## src/rtl/bp_pkg.sv

```systemverilog
// Shared definitions for the LDPC belief-propagation decoder.
package bp_pkg;

    localparam int DEF_N_COLS = 6;
    localparam int DEF_LLR_W  = 8;
    localparam int SAT_MAX    = 2 ** (DEF_LLR_W - 1) - 1;
    localparam int COL_W      = $clog2(DEF_N_COLS);

    typedef enum logic [1:0] {
        IDLE,
        SCAN,
        WRITE
    } row_state_t;

endpackage

```

## src/rtl/bp_abs_sat.sv

```systemverilog
// Splits a signed LLR into its sign bit and a magnitude saturated to 2^(W-1)-1.
module bp_abs_sat #(
    parameter int W = 8
) (
    input  logic [W-1:0] llr,
    output logic         sign,
    output logic [W-1:0] mag
);

    localparam logic [W-1:0] MAG_MAX = {1'b0, {(W-1){1'b1}}};
    localparam logic [W-1:0] NEG_MIN = {1'b1, {(W-1){1'b0}}};

    always_comb begin
        sign = llr[W-1];
        if (!llr[W-1])
            mag = llr;
        else if (llr == NEG_MIN)
            mag = MAG_MAX;
        else
            mag = -llr;
    end

endmodule

```

## src/rtl/bp_row_processor.sv

```systemverilog
// Min-sum check-node update for one H-matrix row: serial scan of LLRs, then serial message write.
module bp_row_processor
    import bp_pkg::*;
#(
    parameter int N_COLS = DEF_N_COLS,
    parameter int LLR_W  = DEF_LLR_W
) (
    input  logic                    clk,
    input  logic                    rst_n,
    input  logic                    start,
    input  logic [N_COLS-1:0]       row_mask,
    input  logic [N_COLS*LLR_W-1:0] llr_in,
    output logic [N_COLS*LLR_W-1:0] msg_out,
    output logic                    done,
    output logic                    busy
);

    localparam int CW = (N_COLS > 1) ? $clog2(N_COLS) : 1;
    localparam logic [CW-1:0]    LAST_COL = CW'(N_COLS - 1);
    localparam logic [LLR_W-1:0] MAG_MAX  = {1'b0, {(LLR_W-1){1'b1}}};

    row_state_t state, state_next;

    logic [CW-1:0]           col;
    logic [N_COLS-1:0]       mask_q;
    logic [N_COLS*LLR_W-1:0] llr_q;
    logic [N_COLS*LLR_W-1:0] msg_q;
    logic [LLR_W-1:0]        min1, min2;
    logic [CW-1:0]           idx;
    logic                    sgn;
    logic                    done_q;

    logic [LLR_W-1:0] cur_llr, cur_mag, wr_mag, wr_val;
    logic             cur_sign, last_col;

    assign cur_llr  = llr_q[int'(col)*LLR_W +: LLR_W];
    assign last_col = (col == LAST_COL);

    bp_abs_sat #(.W(LLR_W)) u_abs_sat (
        .llr  (cur_llr),
        .sign (cur_sign),
        .mag  (cur_mag)
    );

    always_ff @(posedge clk) begin
        if (!rst_n)
            state <= IDLE;
        else
            state <= state_next;
    end

    always_comb begin
        state_next = state;
        busy       = (state != IDLE);
        unique case (state)
            IDLE:  if (start)    state_next = SCAN;
            SCAN:  if (last_col) state_next = WRITE;
            WRITE: if (last_col) state_next = IDLE;
            default:             state_next = IDLE;
        endcase
    end

    // The column holding the row minimum receives the second minimum; all others get the minimum.
    always_comb begin
        wr_mag = (col == idx) ? min2 : min1;
        wr_val = (sgn ^ cur_sign) ? -wr_mag : wr_mag;
    end

    always_ff @(posedge clk) begin
        if (!rst_n) begin
            col    <= '0;
            mask_q <= '0;
            llr_q  <= '0;
            msg_q  <= '0;
            min1   <= '0;
            min2   <= '0;
            idx    <= '0;
            sgn    <= 1'b0;
            done_q <= 1'b0;
        end else begin
            unique case (state)
                IDLE: begin
                    if (start) begin
                        mask_q <= row_mask;
                        llr_q  <= llr_in;
                        msg_q  <= '0;
                        done_q <= 1'b0;
                        col    <= '0;
                        min1   <= MAG_MAX;
                        min2   <= MAG_MAX;
                        idx    <= '0;
                        sgn    <= 1'b0;
                    end
                end
                SCAN: begin
                    if (mask_q[col]) begin
                        if (cur_mag < min1) begin
                            min2 <= min1;
                            min1 <= cur_mag;
                            idx  <= col;
                        end else if (cur_mag < min2) begin
                            min2 <= cur_mag;
                        end
                        sgn <= sgn ^ cur_sign;
                    end
                    col <= last_col ? '0 : col + CW'(1);
                end
                WRITE: begin
                    msg_q[int'(col)*LLR_W +: LLR_W] <= mask_q[col] ? wr_val : '0;
                    col <= last_col ? '0 : col + CW'(1);
                    if (last_col)
                        done_q <= 1'b1;
                end
                default: ;
            endcase
        end
    end

    assign msg_out = msg_q;
    assign done    = done_q;

endmodule

```

## config.mk

```make
export PLATFORM = ihp-sg13g2
export DESIGN_NAME = bp_row_processor
export DESIGN_NICKNAME = d
export VERILOG_FILES = /design/src/rtl/bp_pkg.sv /design/src/rtl/bp_abs_sat.sv /design/src/rtl/bp_row_processor.sv
export SDC_FILE = /design/constraint.sdc
export NUM_CORES = 1
export LEC_CHECK = 0
export ABC_AREA = 0
export BUFFER_PORTS_ARGS = -buffer_cell sg13g2_buf_2
export CAP_MARGIN = 20
export CORE_MARGIN = 22
export CORE_UTILIZATION = 40
export CTS_CLUSTER_DIAMETER = 50
export DETAILED_ROUTE_END_ITERATION = 8
export PLACE_DENSITY = 0.62
export RECOVER_POWER = 100
export SLEW_MARGIN = 25
export SYNTH_ARGS = -nofsm -noshare
export SYNTH_HDL_FRONTEND = slang
export SYNTH_SLANG_ARGS = --single-unit
```

## constraint.sdc

```tcl
create_clock -name clk -period 2.6 [get_ports clk]
set_clock_uncertainty 0.1 [all_clocks]
set_input_delay 0 -clock clk [delete_from_list [all_inputs] [get_ports clk]]
set_output_delay 0 -clock clk [all_outputs]
set_load 0.05 [all_outputs]
```

## ihp-sg13g2_excerpts/config.mk

```make
# Excerpt of ihp-sg13g2/config.mk
# The design's config.mk overrides what is set with ?=.
export DONT_USE_CELLS += \
sg13g2_lgcp_1 \
sg13g2_sighold \
sg13g2_slgcp_1 \
sg13g2_dfrbp_2
export CORE_MARGIN ?= 17.5
export PLACE_DENSITY ?= 0.65
export MIN_ROUTING_LAYER    ?= Metal2
export MAX_ROUTING_LAYER    ?= Metal5
```

## ihp-sg13g2_excerpts/tech.lef

```lef
# Excerpt of ihp-sg13g2/lef/sg13g2_tech.lef
LAYER Metal1
  TYPE ROUTING ;
  DIRECTION HORIZONTAL ;
  PITCH 0.42 ;
  WIDTH 0.16 ;
END Metal1
LAYER Metal2
  TYPE ROUTING ;
  DIRECTION VERTICAL ;
  PITCH 0.48 ;
  WIDTH 0.20 ;
END Metal2
LAYER Metal3
  TYPE ROUTING ;
  DIRECTION HORIZONTAL ;
  PITCH 0.42 ;
  WIDTH 0.20 ;
END Metal3
LAYER Metal4
  TYPE ROUTING ;
  DIRECTION VERTICAL ;
  PITCH 0.48 ;
  WIDTH 0.20 ;
END Metal4
LAYER Metal5
  TYPE ROUTING ;
  DIRECTION HORIZONTAL ;
  PITCH 0.42 ;
  WIDTH 0.20 ;
END Metal5
# Excerpt of ihp-sg13g2/lef/sg13g2_stdcell.lef
SITE CoreSite
  CLASS CORE ;
  SIZE 0.48 BY 3.78 ;
END CoreSite
```

## ihp-sg13g2_excerpts/setRC.tcl

```tcl
# Excerpt of ihp-sg13g2/setRC.tcl
# kohm/um and pF/um, for estimates until the routed wires are extracted.
set_layer_rc -layer Metal2 -resistance 2.53519E-03 -capacitance 1.69121E-04
set_layer_rc -layer Metal3 -resistance 1.54329E-03 -capacitance 1.82832E-04
set_layer_rc -layer Metal4 -resistance 6.31424E-04 -capacitance 1.66454E-04
set_layer_rc -layer Metal5 -resistance 6.84051E-04 -capacitance 8.57431E-05
set_wire_rc -signal -resistance 2.07259E-03 -capacitance 1.73072E-04
set_wire_rc -clock -resistance 2.48603E-03 -capacitance 1.44812E-04
```

## ihp-sg13g2_excerpts/cells.lib

```liberty
/* Excerpt of the cell library that the flow read, with its values unchanged. Cells: for some kinds
   of gate, the type with the most instances after synthesis (run 1). It also covers part of the
   worst setup path after synthesis (run 1). Some of that path's arcs have their delay table, in
   full. Further tables are examples, with their first few index points only. Other cells,
   attributes and tables are omitted. */
/* ihp-sg13g2/lib/sg13g2_stdcell_typ_1p20V_25C.lib */
library (sg13g2_stdcell_typ_1p20V_25C) {
  delay_model : table_lookup;
  capacitive_load_unit (1,pf);
  leakage_power_unit : "1pW";
  time_unit : "1ns";
  voltage_unit : "1V";
  input_threshold_pct_fall : 50;
  input_threshold_pct_rise : 50;
  nom_temperature : 25;
  nom_voltage : 1.2;
  output_threshold_pct_fall : 50;
  output_threshold_pct_rise : 50;
  slew_lower_threshold_pct_fall : 20;
  slew_lower_threshold_pct_rise : 20;
  slew_upper_threshold_pct_fall : 80;
  slew_upper_threshold_pct_rise : 80;
  operating_conditions (sg13g2_stdcell_typ_1p20V_25C) {
    process : 1;
    temperature : 25;
    voltage : 1.2;
  }
  power_lut_template (POWER_7x7ds1) {
    variable_1 : input_transition_time;
    variable_2 : total_output_net_capacitance;
  }
  lu_table_template (TIMING_DELAY_7x7ds1) {
    variable_1 : input_net_transition;
    variable_2 : total_output_net_capacitance;
  }
  power_lut_template (passive_POWER_7x1ds1) {
    variable_1 : input_transition_time;
  }
  cell (sg13g2_a21oi_1) {
    area : 9.072;
    cell_leakage_power : 114.477;
    pin (Y) {
      direction : "output";
      function : "!((A1*A2)+B1)";
    }
    pin (A1) {
      direction : "input";
      capacitance : 0.00301392;
    }
    pin (A2) {
      direction : "input";
      capacitance : 0.00304949;
    }
    pin (B1) {
      direction : "input";
      capacitance : 0.00287829;
    }
  }
  cell (sg13g2_dfrbpq_1) {
    area : 48.9888;
    cell_leakage_power : 510.516;
    pin (Q) {
      direction : "output";
      function : "IQ";
    }
    pin (CLK) {
      direction : "input";
      capacitance : 0.00276968;
      internal_power () {
        rise_power (passive_POWER_7x1ds1) {
          index_1 ("0.0186, 0.0966, 0.174");
          values ( \
            "0.0110468, 0.0106605, 0.0106869" \
          );
        }
      }
    }
    pin (D) {
      direction : "input";
      capacitance : 0.00141962;
    }
    pin (RESET_B) {
      direction : "input";
      capacitance : 0.00508666;
    }
    ff (IQ,IQN) {
      clear : "RESET_B'";
      clocked_on : "CLK";
      next_state : "D";
    }
  }
  cell (sg13g2_nand2b_1) {
    area : 9.072;
    pin (Y) {
      direction : "output";
      function : "!(!A_N*B)";
      timing () {
        related_pin : "A_N";
        timing_sense : positive_unate;
        timing_type : combinational;
        cell_fall (TIMING_DELAY_7x7ds1) {
          index_1 ("0.0186, 0.0966, 0.174, 0.3294, 0.6408, 1.263, 2.5074");
          index_2 ("0.001, 0.0234, 0.039, 0.0648, 0.108, 0.18, 0.3");
          values ( \
            "0.0626503, 0.158686, 0.222765, 0.32854, 0.505194, 0.799829, 1.29049", \
            "0.0948581, 0.191487, 0.25572, 0.361616, 0.538731, 0.83314, 1.32399", \
            "0.11484, 0.211766, 0.276001, 0.381948, 0.558875, 0.853438, 1.34449", \
            "0.142651, 0.240671, 0.305152, 0.411212, 0.588038, 0.882696, 1.37386", \
            "0.179495, 0.280579, 0.34457, 0.450354, 0.627321, 0.922105, 1.41301", \
            "0.224471, 0.333789, 0.397423, 0.502937, 0.67897, 0.973889, 1.46451", \
            "0.27708, 0.403655, 0.467955, 0.573956, 0.750569, 1.04411, 1.53455" \
          );
        }
      }
    }
    pin (A_N) {
      direction : "input";
      capacitance : 0.00224218;
    }
    pin (B) {
      direction : "input";
      capacitance : 0.00302537;
    }
  }
  cell (sg13g2_nand3_1) {
    area : 9.072;
    cell_leakage_power : 87.1848;
    pin (Y) {
      direction : "output";
      function : "!(A*B*C)";
      internal_power () {
        related_pin : "C";
        rise_power (POWER_7x7ds1) {
          index_1 ("0.0186, 0.0966, 0.174");
          index_2 ("0.001, 0.0234");
          values ( \
            "0.00232837, 0.00234017", \
            "0.00211818, 0.00223454", \
            "0.00217747, 0.0021787" \
          );
        }
      }
    }
    pin (A) {
      direction : "input";
      capacitance : 0.00287977;
    }
    pin (B) {
      direction : "input";
      capacitance : 0.00300949;
    }
    pin (C) {
      direction : "input";
      capacitance : 0.00297917;
    }
  }
  cell (sg13g2_nor2b_2) {
    area : 12.7008;
    pin (Y) {
      direction : "output";
      function : "!(A+!B_N)";
      timing () {
        related_pin : "B_N";
        timing_sense : positive_unate;
        timing_type : combinational;
        cell_rise (TIMING_DELAY_7x7ds1) {
          index_1 ("0.0186, 0.0966, 0.174, 0.3294, 0.6408, 1.263, 2.5074");
          index_2 ("0.001, 0.0468, 0.078, 0.1296, 0.216, 0.36, 0.6");
          values ( \
            "0.0785573, 0.213982, 0.30378, 0.452294, 0.700361, 1.11411, 1.80351", \
            "0.116584, 0.252127, 0.34221, 0.490906, 0.739416, 1.15316, 1.84362", \
            "0.14183, 0.278166, 0.368214, 0.51686, 0.765546, 1.17908, 1.86885", \
            "0.178896, 0.316831, 0.406917, 0.555457, 0.803968, 1.21797, 1.90772", \
            "0.230183, 0.372619, 0.462722, 0.611102, 0.859727, 1.27363, 1.96328", \
            "0.299348, 0.451771, 0.541562, 0.690273, 0.938432, 1.35275, 2.04218", \
            "0.39223, 0.563752, 0.653312, 0.801278, 1.05065, 1.46385, 2.15312" \
          );
        }
      }
    }
    pin (A) {
      direction : "input";
      capacitance : 0.00567165;
    }
    pin (B_N) {
      direction : "input";
      capacitance : 0.00268047;
    }
  }
  cell (sg13g2_o21ai_1) {
    area : 9.072;
    cell_leakage_power : 126.64;
    pin (Y) {
      direction : "output";
      function : "!((A1+A2)*B1)";
    }
    pin (A1) {
      direction : "input";
      capacitance : 0.00337155;
    }
    pin (A2) {
      direction : "input";
      capacitance : 0.0033406;
    }
    pin (B1) {
      direction : "input";
      capacitance : 0.00320963;
    }
  }
}
```

# Use of the excerpt's cells after synthesis (run 1)
[synth_cells_by_type] cell_type="dfrbpq_1" count=126 area_um2=6172.6
[synth_cells_by_type] cell_type="nand3_1" count=122 area_um2=1106.8
[synth_cells_by_type] cell_type="a21oi_1" count=101 area_um2=916.3
[synth_cells_by_type] cell_type="o21ai_1" count=72 area_um2=653.2
[synth_cells_by_type] cell_type="nand2b_1" count=19 area_um2=172.4
[synth_cells_by_type] cell_type="nor2b_2" count=2 area_um2=25.4
[synth_cells_by_type] cell_type="other types (34)" count=456 area_um2=4508.4
[synth_cells_by_type] cell_type="all cells" count=898 area_um2=13555.0

# Cell delays on the worst setup path before layout (run 1)
# Ideal clock, no wire load.
[synth_path_start] kind="reg-to-reg" launch_clock_arrival_ns=0.0000
[synth_path_arcs] cell_type="dfrbpq_1" arc="CLK to Q" edge_in_out="rise to rise" input_transition_ns=0.0000 fanout=1 load_pF=0.0087 cell_delay_ns=0.1698
[synth_path_arcs] cell_type="buf_8" arc="A to X" edge_in_out="rise to rise" input_transition_ns=0.0467 fanout=5 load_pF=0.0251 cell_delay_ns=0.0790
[synth_path_arcs] cell_type="buf_4" arc="A to X" edge_in_out="rise to rise" input_transition_ns=0.0272 fanout=10 load_pF=0.0356 cell_delay_ns=0.1038
[synth_path_arcs] cell_type="mux4_1" arc="S0 to X" edge_in_out="rise to fall" input_transition_ns=0.0522 fanout=1 load_pF=0.0029 cell_delay_ns=0.2188
[synth_path_arcs] cell_type="a22oi_1" arc="B1 to Y" edge_in_out="fall to rise" input_transition_ns=0.0382 fanout=1 load_pF=0.0023 cell_delay_ns=0.0724
[synth_path_arcs] cell_type="buf_1" arc="A to X" edge_in_out="rise to rise" input_transition_ns=0.0626 fanout=5 load_pF=0.0155 cell_delay_ns=0.1110
[synth_path_arcs] cell_type="nand4_1" arc="D to Y" edge_in_out="rise to fall" input_transition_ns=0.0730 fanout=1 load_pF=0.0036 cell_delay_ns=0.1214
[synth_path_arcs] cell_type="buf_4" arc="A to X" edge_in_out="fall to fall" input_transition_ns=0.0871 fanout=9 load_pF=0.0310 cell_delay_ns=0.1164
[synth_path_arcs] cell_type="nand2b_1" arc="A_N to Y" edge_in_out="fall to fall" input_transition_ns=0.0401 fanout=4 load_pF=0.0151 cell_delay_ns=0.1319
[synth_path_arcs] cell_type="mux2_1" arc="S to X" edge_in_out="fall to rise" input_transition_ns=0.1026 fanout=5 load_pF=0.0147 cell_delay_ns=0.1928
[synth_path_arcs] cell_type="nor2_1" arc="B to Y" edge_in_out="rise to fall" input_transition_ns=0.0765 fanout=1 load_pF=0.0030 cell_delay_ns=0.0438
[synth_path_arcs] cell_type="a22oi_1" arc="B2 to Y" edge_in_out="fall to rise" input_transition_ns=0.0325 fanout=2 load_pF=0.0058 cell_delay_ns=0.0825
[synth_path_arcs] cell_type="nor2b_2" arc="B_N to Y" edge_in_out="rise to rise" input_transition_ns=0.0918 fanout=4 load_pF=0.0155 cell_delay_ns=0.1571
[synth_path_arcs] cell_type="buf_4" arc="A to X" edge_in_out="rise to rise" input_transition_ns=0.0926 fanout=10 load_pF=0.0361 cell_delay_ns=0.1396
[synth_path_arcs] cell_type="mux2_1" arc="S to X" edge_in_out="rise to fall" input_transition_ns=0.0547 fanout=1 load_pF=0.0030 cell_delay_ns=0.1600
[synth_path_arcs] cell_type="a21oi_1" arc="A2 to Y" edge_in_out="fall to rise" input_transition_ns=0.0361 fanout=1 load_pF=0.0028 cell_delay_ns=0.0721
[synth_path_arcs] cell_type="mux2_1" arc="A0 to X" edge_in_out="rise to rise" input_transition_ns=0.0629 fanout=1 load_pF=0.0014 cell_delay_ns=0.0989
[synth_capture] arrival_ns=2.0713 required_time_ns=2.3819 slack_ns=0.3106

==> impl_results.md, run 1 <==
- Max Slew Vio Count: 0
- Post-Syn Area: around 14,000 sq um
- Overall power: between 6 and 7 mW
- N_taps: 0
- Core box area: roughly 33,000 sq um
- Synth Instances: approximately 900
- Endpoint class of the critical path: register
- Status: complete, but fails checks
- Post-route DRC: 0
- Worst path slowest cell: dfrbpq_2
- First-pass iteration count of the detailed router: 4
- Ratio of cells with drive above 1 in the final layout: between 10% and 20%
- Row count: 48
- WHS: 0.0892 ns
- Maximum VDD drop: about 0.017 V
- Initial antenna violation count: 0
- Nets@finish: around 1,300
- # diodes: 0
- Post-synth top area share: a little under half
- Yosys warning count: 1
- All-layer global routing usage: a little over 8%
- Place WS: 0.0168 ns
- Fillers: about 1,900
- Post-place instance area: between 15,000 and 20,000 sq um
- Most numerous cell in the Yosys netlist: dfrbpq_1
- Die Width: around 230 microns
- GRT overflow: 0
- First-pass GRT wire length: about 50 mm
- Via count of the first global-routing pass: between 7,000 and 8,000
- Worst-skew pair later-pin latency: 0.37 ns
- Max-slew headroom: between 70% and 80%
- Fin crit period: approximately 2.5 ns
- Port Buffers: about 110
- Worst path required time: roughly 2.7 ns
- CTS max path bufs: 3
- TritonCTS clock tree: done
- Least-Margin Pin Slew: roughly 0.59 ns
- Placed cells: between 1,000 and 1,500
- Cell taking the most area after synthesis: dfrbpq_1
- Initial Utilization: 40.6%
- Post-Route WL: 31.4 mm
- Final Setup Violations: 0
- Reg clk slew, reported paths: about 0.02 ns
- TritonCTS buffer count: 49
- Violated checks: max-fanout violations
- Finished Layout Cells: approximately 1,300
- CP max FO: 7
- Final cycle utilization of the critical path: between 90% and 100%
- Critical-path cell list: nor2b_2, and2_1, buf_8, nand2_2, nand4_1, buf_2, nand2_1, and3_1, or4_1, a221oi_1, nor2b_2, o21ai_1, buf_4, buf_1, nand2_2, a21oi_1
- Vias: 7,139
- Final Hold Violating Endpoints: 0
- H-tree depth: 5
- Pleak: roughly 1100 nW
- Critical Path AT: 2.65 ns
- Clk root buf: buf_8
- Fin area: ~18,000 sq um
- Vias per cell: approximately 5.6
- Register area share after synthesis: about 46%
- Critical path type: register to register
- Die Y: roughly 230 microns
- CP max stage delay: 0.23 ns
- Pins over their fanout limit: 1
- Distinct cells, synth: 40
- Max-cap violations: 0
- Hold/Removal Path Class: primary input to register
- Routed len/inst: 24.5 microns
- Pwr per Cell Area: 348 nW/um^2
- Predominant post-synthesis flop cell: dfrbpq_1
- Post-synth top cells: dfrbpq_1, nand3_1, nand2_1, a21oi_1, o21ai_1
- Worst setup SP type: register
- DRT iter0 DRCs: approximately 320
- Seq cells post-synth: about 130
- Post-layout util: 54.1%
- I/O Pins: between 100 and 150
- Dpl hpwl: about 24 mm
- Sinks on Clock Net: around 130
- Largest net degree at the start of global routing: 17
- DIE AREA: about 52,000 sq um
- Setup TNS: 0 ns
- GP Congestion: roughly 0.52
- Final setup margin: 0.0834 ns
- Syn avg cell area: approximately 15 sq um
- F_max: ~0.4 GHz
- Area grow syn2layout: 33.1%
- DRT antenna net count: 0
- Synth top area cells: dfrbpq_1, nand3_1, a21oi_1
## cell type report
class | instances | area (sq um) | area share, %
Multi-Input combinational cell | 657 | 6360 | 35.3
Sequential cell | 126 | 6180 | 34.3
Timing Repair Buffer | 301 | 2950 | 16.3
Inverter | 21 | 122 | 0.674
Tie cell | 126 | 914 | 5.07
Clock inverter | 2 | 10.9 | 0.0604
Clock buffer | 49 | 1500 | 8.34
## where the power goes
part | internal [mW] | switching (mW)
logic | 0.415 | 0.486
registers | 2.74 | 0.0647
clock network | 1.82 | 0.743
## cells by family (layout without fill, tap and decap cells)
group,count (synthesis),after routing,share of synthesized area (%)
AO/OA/AOI/OAI,203,203,14.4
XOR/XNOR,18,18,1.93
buffers and inverters,114,373,7.55
flip-flops,126,126,45.5
multiplexers,25,25,3.94
other,1,126,0.0535
AND/OR/NAND/NOR,411,411,26.6
## routing by layer
metal   vias to the layer above  wire [microns]  global-route usage, %  share of wire [%]
Metal5                        -               0                      0                  0
Metal4                        0             594                 0.0342                1.9
Metal3                      119           13800                   13.1                 44
Metal2                     3198           16900                   20.0                 54
Metal1                     3822               -                      -                  -
## sequential cells by signal, summed over array words and instances (netlist names)
register and count:
min1 7, msg_out 48, mask_q 6, col 3, min2 7, sgn 1, llr_q 48, done 1
state 2, idx 3
## worst max-delay path: cells and delay by family (launching register included)
kind,cells,cell delay (ns)
buffers and inverters,4,0.51
AOI/OAI and AO/OA,3,0.40
and+or+nand+nor,9,1.16
DFF,1,0.23
## worst paths after layout
| kind | startpoint | endpoint | slack [ns] | depth (start not counted) |
|---|---|---|---|---|
| hold reg to reg | llr_q[8] | llr_q[8] | 0.20 | 2 |
| setup / recovery | col[0] | idx[2] | 0.08 | 16 |
| hold / removal | llr_in[21] | llr_q[21] | 0.09 | 4 |
| setup reg to reg | col[0] | idx[2] | 0.08 | 16 |
## layout by cell type (no fill, tap or decap), types with 7 or more instances in the layout
cell type,synthesis,layout
a21o_1,13,12
a21oi_1,101,101
a221oi_1,7,7
a22oi_1,9,9
and2_1,60,60
buf_1,70,165
buf_16,2,16
buf_2,7,68
buf_8,4,37
dfrbpq_1,126,123
dlygate4sd3_1,0,61
inv_1,19,21
mux2_1,21,21
nand2_1,102,102
nand2_2,9,9
nand2b_1,19,18
nand3_1,122,122
nand4_1,9,9
nor2_1,35,35
nor2b_1,10,10
nor3_1,17,17
o21ai_1,72,72
tiehi,1,126
xnor2_1,13,13
## timing repair
action,in CTS,in global routing
setup buffers,0,11
hold endpoints to repair,82,0
setup endpoints to repair,0,43
hold buffers,61,0
resized for setup,0,13
(Power assumes the default switching activity.)
==> inputs of run 2 (changes only) <==
--- a/config.mk
+++ b/config.mk
@@ -12,7 +12,6 @@
 export CORE_UTILIZATION = 40
 export CTS_CLUSTER_DIAMETER = 50
 export DETAILED_ROUTE_END_ITERATION = 8
-export PLACE_DENSITY = 0.62
 export RECOVER_POWER = 100
 export SLEW_MARGIN = 25
 export SYNTH_ARGS = -nofsm -noshare
==> run 2 against run 1 <==
The run ends with negative hold slack, max-fanout violations unresolved. Non-clock buffer count fell by 11. Routed wire length shrank 2.0%. Core utilization is 0.34 points lower. Count of clock-buffer cells in the layout is the same. Global-route usage down 0.054 points. Sequential share of layout area up 0.21 points. Via count up 1.2%. Worst setup slack improved by 0.049 ns. Total power is 0.52% lower. First-iteration DRC count up 17%.
==> impl_results.md, run 2 (synthesis gave the netlist of run 1 again) <==
- Final Hold Violating Endpoints: 3 (+3)
- Critical path type: register to register
- Pleak: 1080 nW (+1.2%)
- Die Width: 228 microns (unchanged)
- Setup TNS: 0 ns (unchanged)
- Status: complete, but fails checks
- FF-to-FF setup slack: 0.13 ns (+0.05 ns)
- Worst flop-to-flop path startpoint: col[1]
- WL Metal3: 13.3 mm (-4.1%)
- Metal2 wire length: 16.5 mm (-2.6%)
- Fin crit period: 2.47 ns (-0.0488 ns)
- Row count: 48 (unchanged)
- Pins over their fanout limit: 1 (unchanged)
- Largest net degree at the start of global routing: 17 (unchanged)
- Dpl hpwl: 23.4 mm (-2.5%)
- R2R Path End: min1[5]
- Least-Margin Pin Slew: 0.524 ns (-0.0641 ns)
- Final Setup Violations: 0 (unchanged)
- Max Slew Vio Count: 0 (unchanged)
- Port Buffers: 106 (unchanged)
- Fillers: 1,885 (-1.8%)
- Via count of the first global-routing pass: 7,373 (-0.31%)
- Violated checks: negative hold slack, max-fanout violations
- Vias per cell: 5.68 (+2.1%)
- GRT overflow: 0 (unchanged)
- First-pass iteration count of the detailed router: 4 (unchanged)
- First-pass GRT wire length: 48.4 mm (-0.65%)
- Fin area: 17,900 sq um (-0.62%)
- Worst-skew pair later-pin latency: 0.37 ns (about the same)
- Worst path required time: 2.74 ns (about the same)
- Finished Layout Cells: 1,271 (-0.86%)
- TritonCTS clock tree: done
- CP max FO: 8 (+1)
- Maximum VDD drop: 0.0106 V (-37%)
- Vias: 7,225 (+1.2%)
- Critical-path cell list: buf_8, nor2b_2, and2_2, buf_2, nand2_2, buf_1, a22oi_1, mux2_1, a21o_1, or4_1, a221oi_1, nor2b_2, o21ai_1, buf_4, mux2_1, nor2_1
- Core box area: 33,400 sq um (unchanged)
- Worst path slowest cell: dfrbpq_2
- CP max stage delay: 0.24 ns (about the same)
- Post-Route WL: 30.7 mm (-2.0%)
- I/O Pins: 107 (unchanged)
- All-layer global routing usage: 8.02% (-0.054 points)
- Worst hold stages: 4 (unchanged)
- N_taps: 0 (unchanged)
- Area grow syn2layout: 32.2%
- Die Y: 228 microns (unchanged)
- Max-cap violations: 0 (unchanged)
- GP Congestion: 0.540 (+3.1%)
- Hold/Removal Path Class: primary input to register
- Placed cells: 1,152 (-0.60%)
- Worst setup SP type: register
- DIE AREA: 52,000 sq um (unchanged)
- Commonest non-fill, non-tap cells in the layout: buf_1, tiehi, dfrbpq_1, nand3_1, nand2_1
- # diodes: 0 (unchanged)
- TritonCTS buffer count: 49 (unchanged)
- DRT antenna net count: 0 (unchanged)
- H-tree depth: 5 (unchanged)
- R2R depth: 16 (unchanged)
- Clk root buf: buf_8
- Nets@finish: 1,328 (-0.82%)
- Critical Path AT: 2.61 ns (-0.04 ns)
- Max-slew headroom: 79.1% (+2.6 points)
- F_max: 0.405 GHz (+2.0%)
- Worst hold endpoint: msg_out[5]
- DRT iter0 DRCs: 372 (+17%)
- Pwr per Cell Area: 348 nW/um^2 (+0.11%)
- Ratio of cells with drive above 1 in the final layout: 11.6% (+0.26 points)
- Reg clk slew, reported paths: 0.02 ns (about the same)
- Worst Hold Launch: start
- Endpoint class of the critical path: register
- Post-place instance area: 15,400 sq um (-0.80%)
- Final cycle utilization of the critical path: 94.9% (-1.9 points)
- Routed len/inst: 24.2 microns (-1.2%)
- CTS max path bufs: 3 (unchanged)
- Commonest non-fill, non-tap cell in the layout: buf_1
- Sinks on Clock Net: 126 (unchanged)
- Initial Utilization: 40.6% (unchanged)
- Metal4 routed WL: 954 microns (+61%)
- WHS: -0.0270 ns (-0.116 ns)
- Initial antenna violation count: 0 (unchanged)
- Post-route DRC: 0 (unchanged)
==> run 2: changes by cell type in the layout (fill, tap and decap cells not counted) <==
cell and change:
and2_1 -1, buf_4 -1, nand2b_1 +1, buf_1 -10
dlygate4sd3_1 -3, nand2b_2 -1, and2_2 +1, buf_2 +3
==> run 2: where the power goes <==
group	total, mW	internal (mW)	switching (mW)
clock	2.57	1.82	0.743
combinational	0.866	0.399	0.468
sequential	2.81	2.74	0.0663
total	6.24	4.96	1.28
==> run 2: critical path: cells and delay by family, from the launching register on <==
| kind | cells | cell delay (ns) |
|---|---|---|
| compound gates | 4 | 0.61 |
| simple gates | 6 | 0.57 |
| buf+inv | 4 | 0.50 |
| mux | 2 | 0.31 |
| flops | 1 | 0.24 |
==> run 2: worst max-delay path by stage <==
stage               startpoint  endpoint  cells after the start
finish                  col[1]   min1[5]                     16
global route            col[1]   min1[2]                     16
CTS                     col[1]   min2[4]                     14
detailed placement      col[1]   min2[6]                     15
global placement        col[1]   min2[6]                     15
floorplan               col[0]   min2[4]                     16
==> run 2: final cells by class <==
type	instances	area (sq um)	share of cell area, %
Inverter	21	122	0.678
Timing Repair Buffer	290	2840	15.8
Clock inverter	2	10.9	0.0607
Tie cell	126	914	5.10
Multi-Input combinational cell	657	6360	35.5
Sequential cell	126	6180	34.5
Clock buffer	49	1500	8.39
==> run 2: per-stage QoR <==
stage	hold WS [ns]	worst slack, ns	power, mW	utilization [%]
2_1_floorplan	0.00930	0.311	3.41	-
3_3_place_gp	0.0776	0.0705	3.59	46.1
3_5_place_dp	0.0770	0.0125	3.60	46.1
4_1_cts	0.00495	0.00260	6.23	53.5
5_1_grt	0.00871	-0.0183	6.47	53.7
6_report	-0.0270	0.132	6.24	53.7
==> run 2: per-layer routing <==
metal   track usage, %  vias to the layer above  part of all wire (%)
Metal1               -                     3815                     -
Metal2            20.4                     3264                    54
Metal3            12.5                      146                    43
Metal4          0.0939                        0                   3.1
Metal5               0                        -                     0
==> run 2: timing repair <==
| action | CTS | global route |
|---|---|---|
| pin swaps | 0 | 8 |
| gates cloned | 0 | 0 |
| setup buffers | 0 | 10 |
| endpoints found under the hold margin | 72 | 0 |
| hold buffers | 58 | 0 |
| gates resized for setup | 1 | 21 |
| endpoints found under the setup margin | 1 | 31 |
